**config.mk**
```make
export PLATFORM = ihp-sg13g2
export DESIGN_NAME = sum_tx_sequencer
export DESIGN_NICKNAME = d
export VERILOG_FILES = /design/src/rtl/sum_tx_pkg.sv /design/src/rtl/button_debounce.sv /design/src/rtl/sum_tx_sequencer.sv
export SDC_FILE = /design/constraint.sdc
export NUM_CORES = 1
export LEC_CHECK = 0
export BUFFER_PORTS_ARGS = -buffer_cell sg13g2_buf_2
export CORE_MARGIN = 20
export CORE_UTILIZATION = 60
export CTS_BUF_LIST = sg13g2_buf_4
export DETAILED_ROUTE_END_ITERATION = 12
export GPL_ROUTABILITY_DRIVEN = 1
export GPL_TIMING_DRIVEN = 0
export PLACE_DENSITY = 0.83
export SLEW_MARGIN = 20
export SYNTH_ARGS = -nofsm -noshare
export SYNTH_HDL_FRONTEND = slang
export SYNTH_HIERARCHICAL = 1
export SYNTH_SLANG_ARGS = --single-unit
```
**constraint.sdc**
```tcl
create_clock -name clk -period 2.39 [get_ports clk]
set_input_delay 0 -clock clk [delete_from_list [all_inputs] [get_ports clk]]
set_output_delay 0 -clock clk [all_outputs]
set_load 0.02 [all_outputs]
```
**src/rtl/sum_tx_pkg.sv**
```systemverilog
// rtl/sum_tx_pkg.sv - shared states, ASCII constants and hex helper for the sum/TX sequencer
package sum_tx_pkg;

  typedef enum logic [2:0] {
    IDLE = 3'd0,
    LOAD = 3'd1,
    SEND = 3'd2,
    ACK  = 3'd3,
    WAIT = 3'd4
  } seq_state_e;

  localparam logic [7:0] ASCII_CR    = 8'h0D;
  localparam logic [7:0] ASCII_LF    = 8'h0A;
  localparam logic [7:0] ASCII_0     = 8'h30;
  localparam logic [7:0] ASCII_A_M10 = 8'h37;

  // 'A' - 10, so nibbles 10..15 land on 0x41..0x46
  function automatic logic [7:0] hex_to_ascii(input logic [3:0] nibble);
    if (nibble < 4'd10) return ASCII_0 + {4'b0000, nibble};
    else                return ASCII_A_M10 + {4'b0000, nibble};
  endfunction

endpackage

```
**src/rtl/button_debounce.sv**
```systemverilog
// rtl/button_debounce.sv - active-low button synchronizer, debouncer and press-pulse generator
module button_debounce #(
  parameter int DEBOUNCE_CYCLES = 50000,
  parameter int SYNC_STAGES     = 2
) (
  input  logic clk,
  input  logic rst_n,
  input  logic btn_n_i,
  output logic press_o
);

  localparam int CNT_W = $clog2(DEBOUNCE_CYCLES + 1);

  logic [SYNC_STAGES-1:0] sync_q;
  logic                   stable_q, stable_d;
  logic [CNT_W-1:0]       cnt_q, cnt_d;
  logic                   press_q, press_d;
  logic                   synced;

  assign synced  = sync_q[SYNC_STAGES-1];
  assign press_o = press_q;

  // Any cycle that agrees with the accepted level restarts the count, so glitches vanish.
  always_comb begin
    stable_d = stable_q;
    cnt_d    = '0;
    press_d  = 1'b0;
    if (synced != stable_q) begin
      if (cnt_q == CNT_W'(DEBOUNCE_CYCLES - 1)) begin
        stable_d = synced;
        press_d  = ~synced;
      end else begin
        cnt_d = cnt_q + CNT_W'(1);
      end
    end
  end

  always_ff @(posedge clk or negedge rst_n) begin
    if (!rst_n) begin
      sync_q   <= '1;
      stable_q <= 1'b1;
      cnt_q    <= '0;
      press_q  <= 1'b0;
    end else begin
      sync_q[0] <= btn_n_i;
      for (int i = 1; i < SYNC_STAGES; i++) sync_q[i] <= sync_q[i-1];
      stable_q <= stable_d;
      cnt_q    <= cnt_d;
      press_q  <= press_d;
    end
  end

endmodule

```
**src/rtl/sum_tx_sequencer.sv**
```systemverilog
// rtl/sum_tx_sequencer.sv - latches operands from debounced buttons and sends their sum as a hex/CR/LF UART frame
module sum_tx_sequencer
  import sum_tx_pkg::*;
#(
  parameter int DATA_W          = 4,
  parameter int DEBOUNCE_CYCLES = 50000,
  parameter int SYNC_STAGES     = 2
) (
  input  logic              clk,
  input  logic              reset_n,
  input  logic              save_a_n,
  input  logic              save_b_n,
  input  logic [DATA_W-1:0] data_input,
  input  logic              tx_busy,
  output logic              tx_start,
  output logic [7:0]        tx_data,
  output logic [DATA_W-1:0] operand_a,
  output logic [DATA_W-1:0] operand_b,
  output logic [DATA_W:0]   sum_out,
  output logic              seq_busy
);

  localparam int SUM_W     = DATA_W + 1;
  localparam int NUM_HEX   = (SUM_W + 3) / 4;
  localparam int FRAME_LEN = NUM_HEX + 2;
  localparam int IDX_W     = $clog2(FRAME_LEN);
  localparam logic [IDX_W-1:0] LAST_IDX = IDX_W'(FRAME_LEN - 1);

  logic press_a, press_b;

  seq_state_e        state_q, state_d;
  logic [IDX_W-1:0]  idx_q, idx_d;
  logic [SUM_W-1:0]  snap_q, snap_d;
  logic              pend_q, pend_d;
  logic [7:0]        txd_q, txd_d;
  logic [DATA_W-1:0] opa_q, opb_q;
  logic [SUM_W-1:0]  sum_q;
  logic [SUM_W-1:0]  sum_now;

  button_debounce #(.DEBOUNCE_CYCLES(DEBOUNCE_CYCLES), .SYNC_STAGES(SYNC_STAGES)) u_deb_a (
    .clk     (clk),
    .rst_n   (reset_n),
    .btn_n_i (save_a_n),
    .press_o (press_a)
  );

  button_debounce #(.DEBOUNCE_CYCLES(DEBOUNCE_CYCLES), .SYNC_STAGES(SYNC_STAGES)) u_deb_b (
    .clk     (clk),
    .rst_n   (reset_n),
    .btn_n_i (save_b_n),
    .press_o (press_b)
  );

  function automatic logic [7:0] frame_byte(input logic [IDX_W-1:0] idx,
                                            input logic [SUM_W-1:0] s);
    logic [4*NUM_HEX-1:0] padded;
    logic [7:0]           b;
    padded = (4*NUM_HEX)'(s);
    b      = ASCII_LF;
    if (idx == IDX_W'(NUM_HEX)) b = ASCII_CR;
    for (int i = 0; i < NUM_HEX; i++)
      if (idx == IDX_W'(i)) b = hex_to_ascii(padded[4*(NUM_HEX-1-i) +: 4]);
    return b;
  endfunction

  // Taken straight from the operand registers: sum_q lags a same-cycle latch by one clock.
  assign sum_now = SUM_W'(opa_q) + SUM_W'(opb_q);

  always_comb begin
    state_d  = state_q;
    idx_d    = idx_q;
    snap_d   = snap_q;
    pend_d   = pend_q;
    txd_d    = txd_q;
    tx_start = 1'b0;
    case (state_q)
      IDLE: if (press_b || pend_q) state_d = LOAD;
      LOAD: begin
        snap_d  = sum_now;
        idx_d   = '0;
        pend_d  = 1'b0;
        txd_d   = frame_byte('0, sum_now);
        state_d = SEND;
      end
      SEND: if (!tx_busy) begin
        tx_start = 1'b1;
        state_d  = ACK;
      end
      ACK:  state_d = WAIT;
      WAIT: if (!tx_busy) begin
        if (idx_q == LAST_IDX) begin
          state_d = IDLE;
        end else begin
          idx_d   = idx_q + IDX_W'(1);
          txd_d   = frame_byte(idx_q + IDX_W'(1), snap_q);
          state_d = SEND;
        end
      end
      default: state_d = IDLE;
    endcase
    // A press during LOAD misses the snapshot, so it must queue a frame too.
    if (press_b && state_q != IDLE) pend_d = 1'b1;
  end

  always_ff @(posedge clk or negedge reset_n) begin
    if (!reset_n) begin
      state_q <= IDLE;
      idx_q   <= '0;
      snap_q  <= '0;
      pend_q  <= 1'b0;
      txd_q   <= '0;
      opa_q   <= '0;
      opb_q   <= '0;
      sum_q   <= '0;
    end else begin
      state_q <= state_d;
      idx_q   <= idx_d;
      snap_q  <= snap_d;
      pend_q  <= pend_d;
      txd_q   <= txd_d;
      if (press_a) opa_q <= data_input;
      if (press_b) opb_q <= data_input;
      sum_q   <= sum_now;
    end
  end

  assign tx_data   = txd_q;
  assign operand_a = opa_q;
  assign operand_b = opb_q;
  assign sum_out   = sum_q;
  assign seq_busy  = (state_q != IDLE) || pend_q;

endmodule

```
**ihp-sg13g2_excerpts/config.mk**
```make
# From ihp-sg13g2/config.mk (excerpt)
# The design's config.mk overrides what is set with ?=.
export DONT_USE_CELLS += \
sg13g2_lgcp_1 \
sg13g2_sighold \
sg13g2_slgcp_1 \
sg13g2_dfrbp_2
export IO_PLACER_V ?= Metal2
export IO_PLACER_H ?= Metal3
export MIN_ROUTING_LAYER    ?= Metal2
export MAX_ROUTING_LAYER    ?= Metal5
```
**ihp-sg13g2_excerpts/tech.lef**
```lef
# From ihp-sg13g2/lef/sg13g2_tech.lef (excerpt)
LAYER Metal1
  TYPE ROUTING ;
  DIRECTION HORIZONTAL ;
  PITCH 0.42 ;
  WIDTH 0.16 ;
END Metal1
LAYER Metal2
  TYPE ROUTING ;
  DIRECTION VERTICAL ;
  PITCH 0.48 ;
  WIDTH 0.20 ;
END Metal2
LAYER Metal3
  TYPE ROUTING ;
  DIRECTION HORIZONTAL ;
  PITCH 0.42 ;
  WIDTH 0.20 ;
END Metal3
LAYER Metal4
  TYPE ROUTING ;
  DIRECTION VERTICAL ;
  PITCH 0.48 ;
  WIDTH 0.20 ;
END Metal4
LAYER Metal5
  TYPE ROUTING ;
  DIRECTION HORIZONTAL ;
  PITCH 0.42 ;
  WIDTH 0.20 ;
END Metal5
# From ihp-sg13g2/lef/sg13g2_stdcell.lef (excerpt)
SITE CoreSite
  CLASS CORE ;
  SIZE 0.48 BY 3.78 ;
END CoreSite
```
**ihp-sg13g2_excerpts/setRC.tcl**
```tcl
# From ihp-sg13g2/setRC.tcl (excerpt)
# kohm/um and pF/um, for estimates until the routed wires are extracted.
set_layer_rc -layer Metal2 -resistance 2.53519E-03 -capacitance 1.69121E-04
set_layer_rc -layer Metal3 -resistance 1.54329E-03 -capacitance 1.82832E-04
set_layer_rc -layer Metal4 -resistance 6.31424E-04 -capacitance 1.66454E-04
set_layer_rc -layer Metal5 -resistance 6.84051E-04 -capacitance 8.57431E-05
set_wire_rc -signal -resistance 2.07259E-03 -capacitance 1.73072E-04
set_wire_rc -clock -resistance 2.48603E-03 -capacitance 1.44812E-04
```
**ihp-sg13g2_excerpts/cells.lib**
```liberty
/* An excerpt, not the whole library; the values are those that the flow read. It holds, for a
   selection of cell families, the type with the most total area after synthesis (run 1). Some cells
   of the worst setup path after layout (run 1) are included. Delay tables are given for some arcs
   of that path. Of an arc's conditions, only those that set its delay on the path are kept. Other
   cells, attributes and tables are omitted. */
/* ihp-sg13g2/lib/sg13g2_stdcell_typ_1p20V_25C.lib */
library (sg13g2_stdcell_typ_1p20V_25C) {
  delay_model : table_lookup;
  capacitive_load_unit (1,pf);
  leakage_power_unit : "1pW";
  time_unit : "1ns";
  voltage_unit : "1V";
  nom_temperature : 25;
  nom_voltage : 1.2;
  operating_conditions (sg13g2_stdcell_typ_1p20V_25C) {
    process : 1;
    temperature : 25;
    voltage : 1.2;
  }
  lu_table_template (TIMING_DELAY_7x7ds1) {
    variable_1 : input_net_transition;
    variable_2 : total_output_net_capacitance;
  }
  cell (sg13g2_a22oi_1) {
    area : 10.8486;
    pin (Y) {
      direction : "output";
      function : "!((A1*A2)+(B1*B2))";
      timing () {
        related_pin : "A2";
        timing_sense : negative_unate;
        timing_type : combinational;
        when : "(A1 * B1)";
        cell_rise (TIMING_DELAY_7x7ds1) {
          index_1 ("0.0186, 0.0966, 0.174, 0.3294, 0.6408, 1.263, 2.5074");
          index_2 ("0.001, 0.0234, 0.039, 0.0648, 0.108, 0.18, 0.3");
          values ( \
            "0.0613914, 0.19217, 0.281642, 0.430346, 0.678371, 1.09188, 1.78201", \
            "0.0914372, 0.225951, 0.315976, 0.46448, 0.713476, 1.12657, 1.81727", \
            "0.110246, 0.254308, 0.345001, 0.493732, 0.742196, 1.15669, 1.84546", \
            "0.135567, 0.304329, 0.400462, 0.552075, 0.801306, 1.21529, 1.90483", \
            "0.166234, 0.383976, 0.495571, 0.660718, 0.918833, 1.33579, 2.02576", \
            "0.19977, 0.497113, 0.636707, 0.833165, 1.12242, 1.56313, 2.26241", \
            "0.24372, 0.647254, 0.836079, 1.09066, 1.4424, 1.95054, 2.70573" \
          );
        }
      }
    }
    pin (A1) {
      direction : "input";
      capacitance : 0.00310361;
      rise_capacitance : 0.00308057;
      fall_capacitance : 0.00312665;
    }
    pin (A2) {
      direction : "input";
      capacitance : 0.00309569;
      rise_capacitance : 0.00314706;
      fall_capacitance : 0.00304433;
    }
    pin (B1) {
      direction : "input";
      capacitance : 0.00303787;
      rise_capacitance : 0.00317505;
      fall_capacitance : 0.0029007;
    }
    pin (B2) {
      direction : "input";
      capacitance : 0.00301539;
      rise_capacitance : 0.00307879;
      fall_capacitance : 0.002952;
    }
  }
  cell (sg13g2_dfrbpq_1) {
    area : 48.9888;
    cell_leakage_power : 510.516;
    pin (Q) {
      direction : "output";
      function : "IQ";
    }
    pin (CLK) {
      direction : "input";
      capacitance : 0.00276968;
      rise_capacitance : 0.00296935;
      fall_capacitance : 0.00253673;
    }
    pin (D) {
      direction : "input";
      capacitance : 0.00141962;
      rise_capacitance : 0.00140953;
      fall_capacitance : 0.00142972;
    }
    pin (RESET_B) {
      direction : "input";
      capacitance : 0.00508666;
      rise_capacitance : 0.00509659;
      fall_capacitance : 0.00507838;
    }
    ff (IQ,IQN) {
      clear : "RESET_B'";
      clocked_on : "CLK";
      next_state : "D";
    }
  }
  cell (sg13g2_mux2_1) {
    area : 18.144;
    cell_leakage_power : 246.339;
    pin (X) {
      direction : "output";
      function : "(!S*A0)+(S*A1)";
    }
    pin (A0) {
      direction : "input";
      capacitance : 0.00278055;
      rise_capacitance : 0.00282301;
      fall_capacitance : 0.00273808;
    }
    pin (A1) {
      direction : "input";
      capacitance : 0.00288461;
      rise_capacitance : 0.0029269;
      fall_capacitance : 0.00284232;
    }
    pin (S) {
      direction : "input";
      capacitance : 0.00505031;
      rise_capacitance : 0.00509659;
      fall_capacitance : 0.00500403;
    }
  }
  cell (sg13g2_nor2_1) {
    area : 7.2576;
    cell_leakage_power : 82.9235;
    pin (Y) {
      direction : "output";
      function : "!(A+B)";
    }
    pin (A) {
      direction : "input";
      capacitance : 0.00304068;
      rise_capacitance : 0.00301218;
      fall_capacitance : 0.00306918;
    }
    pin (B) {
      direction : "input";
      capacitance : 0.00291906;
      rise_capacitance : 0.00299277;
      fall_capacitance : 0.00284534;
    }
  }
  cell (sg13g2_nor4_1) {
    area : 10.8864;
    pin (Y) {
      direction : "output";
      function : "!(A+B+C+D)";
      timing () {
        related_pin : "C";
        timing_sense : negative_unate;
        timing_type : combinational;
        cell_fall (TIMING_DELAY_7x7ds1) {
          index_1 ("0.0186, 0.0966, 0.174, 0.3294, 0.6408, 1.263, 2.5074");
          index_2 ("0.001, 0.0234, 0.039, 0.0648, 0.108, 0.18, 0.3");
          values ( \
            "0.0292068, 0.0805655, 0.115359, 0.17273, 0.268886, 0.428424, 0.694622", \
            "0.0591846, 0.127837, 0.164971, 0.223182, 0.3191, 0.478807, 0.744991", \
            "0.0762581, 0.164032, 0.206986, 0.269991, 0.36816, 0.527997, 0.794021", \
            "0.0988753, 0.218884, 0.273313, 0.348912, 0.458717, 0.624486, 0.89124", \
            "0.128001, 0.298578, 0.372956, 0.472194, 0.608739, 0.800557, 1.08461", \
            "0.161195, 0.408584, 0.514906, 0.65203, 0.836714, 1.08117, 1.4199", \
            "0.192162, 0.544527, 0.702036, 0.90352, 1.15986, 1.49871, 1.94061" \
          );
        }
      }
    }
    pin (A) {
      direction : "input";
      capacitance : 0.00298675;
      rise_capacitance : 0.0029524;
      fall_capacitance : 0.00302109;
    }
    pin (B) {
      direction : "input";
      capacitance : 0.003003;
      rise_capacitance : 0.00299387;
      fall_capacitance : 0.00301212;
    }
    pin (C) {
      direction : "input";
      capacitance : 0.00297233;
      rise_capacitance : 0.00298617;
      fall_capacitance : 0.00295848;
    }
    pin (D) {
      direction : "input";
      capacitance : 0.00283259;
      rise_capacitance : 0.00292446;
      fall_capacitance : 0.00274073;
    }
  }
  cell (sg13g2_xnor2_1) {
    area : 14.5152;
    cell_leakage_power : 194.767;
    pin (Y) {
      direction : "output";
      function : "!(A^B)";
    }
    pin (A) {
      direction : "input";
      capacitance : 0.00562179;
      rise_capacitance : 0.00565498;
      fall_capacitance : 0.0055886;
    }
    pin (B) {
      direction : "input";
      capacitance : 0.00508831;
      rise_capacitance : 0.00510961;
      fall_capacitance : 0.00506701;
    }
  }
}
```
# Use of the excerpt's cells after synthesis (run 1)
[synth_cell_usage] cell="dfrbpq_1" count=70 area_um2=3429.2
[synth_cell_usage] cell="xnor2_1" count=29 area_um2=420.9
[synth_cell_usage] cell="nor2_1" count=50 area_um2=362.9
[synth_cell_usage] cell="mux2_1" count=16 area_um2=290.3
[synth_cell_usage] cell="nor4_1" count=12 area_um2=130.6
[synth_cell_usage] cell="a22oi_1" count=4 area_um2=43.4
[synth_cell_usage] cell="other types (21)" count=139 area_um2=1310.0
[synth_cell_usage] cell="all cells" count=320 area_um2=5987.4

# Worst setup path after layout (run 1), arc by arc
# Extracted parasitics: loads include the wires, and delays are computed at the effective capacitance, not at the whole load.
[layout_path_start] path_type="reg-to-reg" launch_clock_arrival_ns=0.2836
[layout_path_arcs] cell="dfrbpq_1" pins="CLK -> Q" edges="rise -> rise" input_wire_delay_ns=0.0000 in_slew_ns=0.0458 load_pF=0.0410 arc_delay_ns=0.2834 t_out_ns=0.5670
[layout_path_arcs] cell="nor4_1" pins="C -> Y" edges="rise -> fall" input_wire_delay_ns=0.0001 in_slew_ns=0.1714 load_pF=0.0040 arc_delay_ns=0.0875 t_out_ns=0.6546
[layout_path_arcs] cell="a22oi_1" pins="A2 -> Y" edges="fall -> rise" input_wire_delay_ns=0.0000 in_slew_ns=0.0552 load_pF=0.0223 arc_delay_ns=0.2014 t_out_ns=0.8561
[layout_path_arcs] cell="nand3_1" pins="B -> Y" edges="rise -> fall" input_wire_delay_ns=0.0002 in_slew_ns=0.2177 load_pF=0.0306 arc_delay_ns=0.3143 t_out_ns=1.1706
[layout_path_arcs] cell="nor2_2" pins="A -> Y" edges="fall -> rise" input_wire_delay_ns=0.0002 in_slew_ns=0.2784 load_pF=0.0370 arc_delay_ns=0.2328 t_out_ns=1.4036
[layout_path_arcs] cell="mux2_1" pins="S -> X" edges="rise -> fall" input_wire_delay_ns=0.0005 in_slew_ns=0.1911 load_pF=0.0067 arc_delay_ns=0.2135 t_out_ns=1.6176
[layout_capture] arrival_time_ns=1.6177 required_ns=2.5584 slack_ns=0.9407

==> out/results.ini, run 1 <==
[run_status]
status = complete, but fails checks
violations = fanout limit

[grt]
grt_pass1_wl_um = 14900
grt_pass1_vias = 2437
antenna_found_initial = 0
overflow = 0
grt_max_degree = 17
grtUsageTotal_pct = 6.76

[die]
well_tap_count = 0
coreArea_um2 = 9390
die_w_um = 140
design.die.area_um2 = 19600
die_y_um = 140
rows = 25
io_pins = 32
start_util_pct = 63.8

[placed_design]
port-buffer-count = 30
place_congestion = 0.495
hpwl_um = 6760
dp_slack_ns = 0.956
place_inst = 365
dpl_cell_area_um2 = 6370

[pwr]
p_total_mw = 2.19
cellLeakagePower_nw = 199
p_per_area_nw_per_um2 = 323
ir_drop_v = 0.00376

[finish]
n_fill_cell = 406
stdcell_count = 399
area_growth_pct = 13.3
final_layout_size_suffix_gt1_share_pct = 13.5
layout_commonest_cell = dfrbpq_1
fin_util_pct = 72.3
design_area_um2 = 6780
layout_common_cells = dfrbpq_1, nor2_1, buf_2
num-nets-final = 400
n_antenna_cell = 0

[cts]
holdBufCountCts = 7
root_buffer = buf_4
ctsResizeCount = 0
cts_tree = built
postCtsSetupRepairBufs = 0
cts_inserted_buffers = 17
cts_buffer_depth = 2
htreeDepth = 4
clkTransAtPathRegs_ns = 0.05
clock_latency_ns = 0.28
numClockSinks = 70

[sta]
relSlewSlack_pct = 88.6
tns_ns = 0
fin_hold_ws_ns = 0.0534
slew_violations = 0
fmax_mhz = 690
fanout_violations = 1
fin_ws_ns = 0.941
hold_viol_final = 0
grt_setup_unrepaired = false
fin_crit_sh_pct = 60.6
finalClockSkew_ns = 0.00821
finalSetupViolCount = 0
tightest_slew_ns = 0.286
period_needed_ns = 1.45

[worst_setup_path]
crit_arrival_ns = 1.62
worstSetupPathType = register to register
r2r_slack_ns = 0.94
slowest_stage = nand3_1
cp-end-kind = register
r2r-end = snap_q[2]
cp-start-kind = register
cp.required_ns = 2.56
r2r_cells = 5
crit_fanout = 6
rr_startpoint = u_deb_b/press_o
cp_cell_sequence = nor4_1 > a22oi_1 > nand3_1 > nor2_2 > mux2_1
critical-path-max-stage-delay_ns = 0.31

[detailed_routing]
route.detailed.drc = 0
detailroute.via_count = 2406
drt_first_iter_violations = 189
routed_wl_um = 9130
ant_nets = 0
firstDrtPassIters = 4
wl_per_cell_um = 22.9
avgViaCountPerCell = 6.03

[synthesis]
synth_seq_area_share_pct = 57.3
yosys-top-cells-area = dfrbpq_1, xnor2_1, nor2_1
yosysWarningCount = 5
synth_cell_type_count = 27
synth.top_cell.area_share_pct = 57.3
syn_area_per_cell_um2 = 18.7
syn-num-nets = 329
synth_cells = 320
mappedNetlistArea_um2 = 5990
synth_top_cell_by_area = dfrbpq_1
ys_ff_latch = 70

[run]
max-cap-violations = 0

[min_path]
holdCritPathClass = primary input to async pin

## registers in the layout, summed over array words and instances, names as in the netlist, 2 cells and up
signal,cells
operand_b,4
snap_q,5
u_deb_a/sync_q,2
tx_data,6
sum_out,5
u_deb_b/cnt_q,16
u_deb_b/sync_q,2
u_deb_a/cnt_q,16
operand_a,4
idx_q,2
state_q,3
## area by class of cell
type	count	area, um2	share of cell area [%]
timing repair buffer	52	495	7.30
multi-input combinational	226	2410	35.5
clock buffer	17	247	3.64
inverter	17	92.5	1.36
buffer	6	47.2	0.695
tie	1	7.26	0.107
clock inverter	10	54.4	0.802
sequential	70	3430	50.5
## cells in the mapped netlist
library cell,instances
dfrbpq_1,70
nor2_1,50
xnor2_1,29
nand2_1,20
inv_1,17
mux2_1,16
nand3_1,16
nor4_1,12
xor2_1,12
nand4_1,10
o21ai_1,10
and2_1,8
nor3_1,8
nor2b_1,7
a21oi_1,5
nand2b_1,5
a22oi_1,4
buf_1,4
a21o_1,3
a221oi_1,3
and4_2,2
buf_2,2
nor4_2,2
or2_1,2
and3_1,1
nor2_2,1
tielo,1
## critical path: cells and delay by family, from the launching register on
family	cells	cell delay (ns)
multiplexers	1	0.21
flip-flops	1	0.28
AND/OR/NAND/NOR	3	0.63
AO/OA/AOI/OAI	1	0.20
## layer usage
metal / vias to the layer above / wire, um / share of wire, % / track usage, %
Metal3: 38 / 3780 / 41 / 9.93
Metal5: - / 0 / 0 / 0
Metal1: 1295 / - / - / -
Metal2: 1073 / 5190 / 57 / 18.1
Metal4: 0 / 154 / 1.7 / 0
## power breakdown
| group | total (mW) | switching [mW] | internal, mW |
|---|---|---|---|
| clock | 0.543 | 0.272 | 0.271 |
| sequential | 1.59 | 0.00924 | 1.59 |
| combinational | 0.0508 | 0.0301 | 0.0206 |
## worst max path at each step
stage,from,end,slack [ns],cells after the start
5_1_grt,u_deb_b/press_o,snap_q[2],0.85,5
3_5_place_dp,u_deb_b/press_o,snap_q[2],0.96,5
3_3_place_gp,u_deb_b/press_o,snap_q[0],0.97,5
4_1_cts,u_deb_b/press_o,snap_q[2],0.93,5
6_report,u_deb_b/press_o,snap_q[2],0.94,5
2_1_floorplan,state_q[2],snap_q[0],1.23,5
## cells by family (layout without fill, tap and decap cells)
group,after synthesis,count (layout),synth area share [%]
compound gates,25,25,4.36
xor+xnor,41,41,9.94
buf+inv,23,102,2.33
flops,70,70,57.3
mux,16,16,4.85
other cells,1,1,0.121
simple gates,144,144,21.1
(Power assumes the default switching activity.)
==> run 2: changes to the inputs <==
Clock period 2.39 ns to 1.45 ns, I/O delays scaled along.
==> out/results.ini, run 2 (synthesized netlist as in run 1, its figures left out) <==
[grt]
antenna_found_initial = 0  ; unchanged
grtUsageTotal_pct = 6.77  ; was 6.76%
grt_pass1_wl_um = 14900  ; about the same
overflow = 0  ; unchanged
grt_max_degree = 17  ; unchanged
grt_pass1_vias = 2436  ; was 2,437

[finish]
n_fill_cell = 405  ; was 406
final_layout_size_suffix_gt1_share_pct = 13.5  ; about the same
n_antenna_cell = 0  ; unchanged
num-nets-final = 401  ; was 400
layout_common_cells = dfrbpq_1, nor2_1, buf_2  ; unchanged
area_growth_pct = 13.4  ; was 13.3%
layout_commonest_cell = dfrbpq_1  ; unchanged
fin_util_pct = 72.3  ; about the same

[die]
design.die.area_um2 = 19600  ; unchanged
coreArea_um2 = 9390  ; unchanged
rows = 25  ; unchanged
well_tap_count = 0  ; unchanged
die_y_um = 140  ; unchanged
start_util_pct = 63.8  ; unchanged
io_pins = 32  ; unchanged
die_w_um = 140  ; unchanged

[cts]
cts_tree = built  ; unchanged
htreeDepth = 4  ; unchanged
clock_latency_ns = 0.28  ; about the same
clkTransAtPathRegs_ns = 0.04  ; was 0.05 ns
root_buffer = buf_4  ; unchanged
numClockSinks = 70  ; unchanged
cts_inserted_buffers = 17  ; unchanged
cts_buffer_depth = 2  ; unchanged

[sta]
hold_viol_final = 0  ; unchanged
period_needed_ns = 1.25  ; was 1.45 ns
fin_crit_sh_pct = 86.1  ; was 60.6%
fanout_violations = 1  ; unchanged
fmax_mhz = 801  ; was 690 MHz
relSlewSlack_pct = 88.6  ; unchanged
slew_violations = 0  ; unchanged
tns_ns = 0  ; unchanged
tightest_slew_ns = 0.286  ; about the same
finalClockSkew_ns = 0.00705  ; was 0.00821 ns
finalSetupViolCount = 0  ; unchanged
grt_setup_unrepaired = false  ; unchanged

[detailed_routing]
firstDrtPassIters = 4  ; unchanged
detailroute.via_count = 2398  ; was 2,406
wl_metal4_um = 145  ; was 154 um
drt_first_iter_violations = 197  ; was 189
routed_wl_um = 9100  ; was 9130 um
dr_wl_metal3_um = 3740  ; was 3780 um
ant_nets = 0  ; unchanged
wl_per_cell_um = 22.7  ; was 22.9 um
top_layer = Metal5  ; was Metal4
wl_metal2_um = 5200  ; was 5190 um
route.detailed.drc = 0  ; unchanged
avgViaCountPerCell = 6.00  ; was 6.03

[worst_setup_path]
crit_family = simple AND/OR/NAND/NOR gates  ; unchanged
slowest_stage = dfrbpq_1  ; was nand3_1
crit_fanout = 6  ; unchanged
cp.required_ns = 1.62  ; was 2.56 ns
cp-start-kind = register  ; unchanged
critical-path-max-stage-delay_ns = 0.29  ; was 0.31 ns
path_buf_inv = 0  ; unchanged
cp-end-kind = register  ; unchanged
worstSetupPathType = register to register  ; unchanged
cp_cell_sequence = nor4_1 > a22oi_1 > nand3_1 > nor2_2 > mux2_1  ; unchanged
crit_arrival_ns = 1.42  ; was 1.62 ns

[pwr]
p_comb_share_pct = 2.3  ; about the same
power.internal_mw = 3.09  ; was 1.88 mW
power_frac_seq_pct = 72.9  ; about the same
p_per_area_nw_per_um2 = 531  ; was 323 nW/um2
switchingPower_mw = 0.513  ; was 0.311 mW
sw_frac_of_total_pct = 14.2  ; about the same
clockPowerShare_pct = 24.8  ; about the same
ir_drop_v = 0.00621  ; was 0.00376 V
p_total_mw = 3.61  ; was 2.19 mW
cellLeakagePower_nw = 199  ; about the same

[run]
max-cap-violations = 0  ; unchanged

[run_status]
violations = fanout limit  ; unchanged
status = complete, but fails checks  ; unchanged

[placed_design]
port-buffer-count = 30  ; unchanged
place_congestion = 0.495  ; unchanged
hpwl_um = 6760  ; unchanged

[min_path]
holdCritPathClass = primary input to async pin  ; unchanged

## run 2: changes by cell type in the layout (fill, tap and decap cells not counted), sizes merged
cell | previous run | this run
buf | 68 | 69
## run 2: area by class of cell
type | instances | area [um2] | area share, %
Sequential cell | 70 | 3430 | 50.5
Buffer | 6 | 47.2 | 0.695
Timing Repair Buffer | 53 | 503 | 7.40
Inverter | 17 | 92.5 | 1.36
Clock buffer | 17 | 247 | 3.63
Clock inverter | 10 | 54.4 | 0.801
Multi-Input combinational cell | 226 | 2410 | 35.5
Tie cell | 1 | 7.26 | 0.107
## run 2: per-stage QoR
stage                     cell area (um2)  std cells  hold slack [ns]  setup WS, ns
after floorplan                      5990        320           0.0508         0.290
after global placement               6260        350            0.111        0.0331
after detailed placement             6370        365            0.110        0.0165
after CTS                            6790        400           0.0493         0.206
after global routing                 6790        400           0.0476         0.119
final                                6790        400           0.0553         0.201
## run 2: power by group through the flow
| stage | combinational [mW] | clock, mW | sequential (mW) |
|---|---|---|---|
| finish | 0.0834 | 0.895 | 2.63 |
| CTS | 0.0848 | 0.917 | 2.63 |
| floorplan | 0.0239 | 0 | 2.66 |
| detailed placement | 0.0728 | 0 | 2.66 |
| global placement | 0.0611 | 0 | 2.66 |
| global route | 0.0921 | 0.992 | 2.63 |
## run 2: final timing paths
path                                   startpoint           endpoint  slack [ns]  depth (start not counted)
worst max-delay path              u_deb_b/press_o          snap_q[2]        0.20                          5
worst min-delay path                      reset_n   u_deb_a/cnt_q[4]        0.06                          2
worst max register to register    u_deb_b/press_o          snap_q[2]        0.20                          5
worst min register to register  u_deb_b/sync_q[0]  u_deb_b/sync_q[1]        0.19                          0
max in group asynchronous                 reset_n   u_deb_b/cnt_q[6]        0.83                          4
min in group clk                         save_b_n  u_deb_b/sync_q[0]        0.19                          3
## run 2: what timing repair did
| item | 4_1_cts | 5_1_grt |
|---|---|---|
| setup buffers | 1 | 0 |
| hold buffers | 7 | 0 |
| endpoints found under the setup margin | 3 | 0 |
| resized for setup | 0 | 0 |
| hold endpoints to repair | 15 | 0 |
## run 2: metal layers
layer	vias up	track usage [%]
Metal1	1300	-
Metal3	44	9.95
Metal2	1052	18.2
Metal5	-	0
Metal4	2	0
==> run 3: changes to the inputs <==
Settings changed: MAX_ROUTING_LAYER set to Metal4.
==> out/results.ini, run 3 (synthesized netlist as in run 1, its figures left out) <==
[cts]
numClockSinks = 70  ; unchanged
clkTransAtPathRegs_ns = 0.04  ; about the same
cts_buffer_depth = 2  ; unchanged
cts_tree = built  ; unchanged
cts_inserted_buffers = 17  ; unchanged
htreeDepth = 4  ; unchanged
root_buffer = buf_4  ; unchanged
clock_latency_ns = 0.28  ; about the same

[worst_setup_path]
r2r_slack_ns = 0.21  ; was 0.20 ns
critical-path-max-stage-delay_ns = 0.29  ; about the same
cp.required_ns = 1.62  ; about the same
worstSetupPathType = register to register  ; unchanged
slowest_stage = dfrbpq_1  ; unchanged
crit_arrival_ns = 1.40  ; was 1.42 ns
r2r-end = snap_q[2]  ; unchanged
r2r_cells = 5  ; unchanged
worstSetupEndpoint = snap_q[2]  ; unchanged
crit_fanout = 6  ; unchanged
cp-start-kind = register  ; unchanged
rr_startpoint = u_deb_b/press_o  ; unchanged
crit_start = u_deb_b/press_o  ; unchanged
cp-end-kind = register  ; unchanged
cp_cell_sequence = nor4_1 > a22oi_1 > nand3_1 > nor2_2 > mux2_1  ; unchanged

[sta]
fin_hold_ws_ns = 0.0579  ; was 0.0553 ns
fmax_mhz = 808  ; was 801 MHz
period_needed_ns = 1.24  ; was 1.25 ns
relSlewSlack_pct = 88.6  ; about the same
grt_setup_unrepaired = false  ; unchanged
fin_ws_ns = 0.213  ; was 0.201 ns
fin_crit_sh_pct = 85.3  ; was 86.1%
finalClockSkew_ns = 0.00725  ; was 0.00705 ns
fanout_violations = 1  ; unchanged
tns_ns = 0  ; unchanged
finalSetupViolCount = 0  ; unchanged
tightest_slew_ns = 0.287  ; was 0.286 ns
slew_violations = 0  ; unchanged
hold_viol_final = 0  ; unchanged

[detailed_routing]
detailroute.via_count = 2399  ; was 2,398
avgViaCountPerCell = 6.00  ; about the same
routed_wl_um = 9010  ; was 9100 um
drt_first_iter_violations = 179  ; was 197
firstDrtPassIters = 4  ; unchanged
wl_per_cell_um = 22.5  ; was 22.7 um
route.detailed.drc = 0  ; unchanged
ant_nets = 0  ; unchanged

[die]
rows = 25  ; unchanged
design.die.area_um2 = 19600  ; unchanged
die_w_um = 140  ; unchanged
well_tap_count = 0  ; unchanged
coreArea_um2 = 9390  ; unchanged
start_util_pct = 63.8  ; unchanged
die_y_um = 140  ; unchanged
io_pins = 32  ; unchanged

[finish]
fin_util_pct = 72.3  ; unchanged
n_antenna_cell = 0  ; unchanged
num-nets-final = 401  ; unchanged
final_layout_size_suffix_gt1_share_pct = 13.5  ; unchanged
stdcell_count = 400  ; unchanged
design_area_um2 = 6790  ; unchanged
area_growth_pct = 13.4  ; unchanged
layout_common_cells = dfrbpq_1, nor2_1, buf_2  ; unchanged
layout_commonest_cell = dfrbpq_1  ; unchanged

[grt]
grt_pass1_vias = 2460  ; was 2,436
grt_pass1_wl_um = 14900  ; about the same
overflow = 0  ; unchanged
antenna_found_initial = 0  ; unchanged
grt_max_degree = 17  ; unchanged
grtUsageTotal_pct = 9.38  ; was 6.77%

[placed_design]
hpwl_um = 6760  ; unchanged
dp_slack_ns = 0.0165  ; unchanged
place_congestion = 0.610  ; was 0.495
port-buffer-count = 30  ; unchanged
dpl_cell_area_um2 = 6370  ; unchanged
place_inst = 365  ; unchanged

[run_status]
status = complete, but fails checks  ; unchanged
violations = fanout limit  ; unchanged

[pwr]
p_per_area_nw_per_um2 = 531  ; about the same
cellLeakagePower_nw = 199  ; unchanged
power.internal_mw = 3.09  ; about the same
p_total_mw = 3.60  ; was 3.61 mW
p_comb_share_pct = 2.3  ; about the same
sw_frac_of_total_pct = 14.2  ; about the same
power_frac_seq_pct = 72.9  ; about the same
ir_drop_v = 0.00619  ; was 0.00621 V
switchingPower_mw = 0.510  ; was 0.513 mW
clockPowerShare_pct = 24.8  ; about the same

[min_path]
holdCritPathClass = primary input to async pin  ; unchanged

[run]
max-cap-violations = 0  ; unchanged

run 3: worst min-delay path by stage:
stage	start	to	slack [ns]	cells past startpoint
after detailed placement	save_b_n	u_deb_b/sync_q[0]	0.11	2
after global placement	save_b_n	u_deb_b/sync_q[0]	0.11	2
final	reset_n	u_deb_a/cnt_q[4]	0.06	2
after CTS	reset_n	u_deb_a/cnt_q[4]	0.05	2
after global routing	reset_n	u_deb_a/cnt_q[4]	0.05	2
after floorplan	save_a_n	u_deb_a/sync_q[0]	0.05	1
run 3: power groups by stage:
stage,logic (mW),clock network [mW],registers (mW)
detailed placement,0.0728,0,2.66
global route,0.0920,0.991,2.63
finish,0.0835,0.892,2.63
floorplan,0.0239,0,2.66
global placement,0.0611,0,2.66
CTS,0.0848,0.917,2.63
run 3: what timing repair did:
action / 4_1_cts / 5_1_grt
endpoints found under the setup margin: 3 / 0
hold buffers: 7 / 0
hold endpoints to repair: 15 / 0
setup buffers: 1 / 0
resized for setup: 0 / 0
run 3: per-layer routing:
layer   up-vias  track usage (%)  part of all wire, %  wire [um]
Metal1     1299                -                    -          -
Metal2     1048             18.0                   56       5050
Metal3       52             9.99                   42       3780
Metal4        0                0                  2.0        181
Metal5        -                -                    0          0
run 3: final cells by class:
class,count,area (um2)
inverter,17,92.5
tie,1,7.26
buffer,6,47.2
clock buffer,17,247
timing repair buffer,53,503
sequential,70,3430
clock inverter,10,54.4
multi-input combinational,226,2410
fill,405,2600
run 3: worst max-delay path, delay by kind of cell, from the launching register on:
| family | cells | cell delay (ns) |
|---|---|---|
| flip-flops | 1 | 0.29 |
| AND/OR/NAND/NOR | 3 | 0.43 |
| AO/OA/AOI/OAI | 1 | 0.20 |
| multiplexers | 1 | 0.21 |
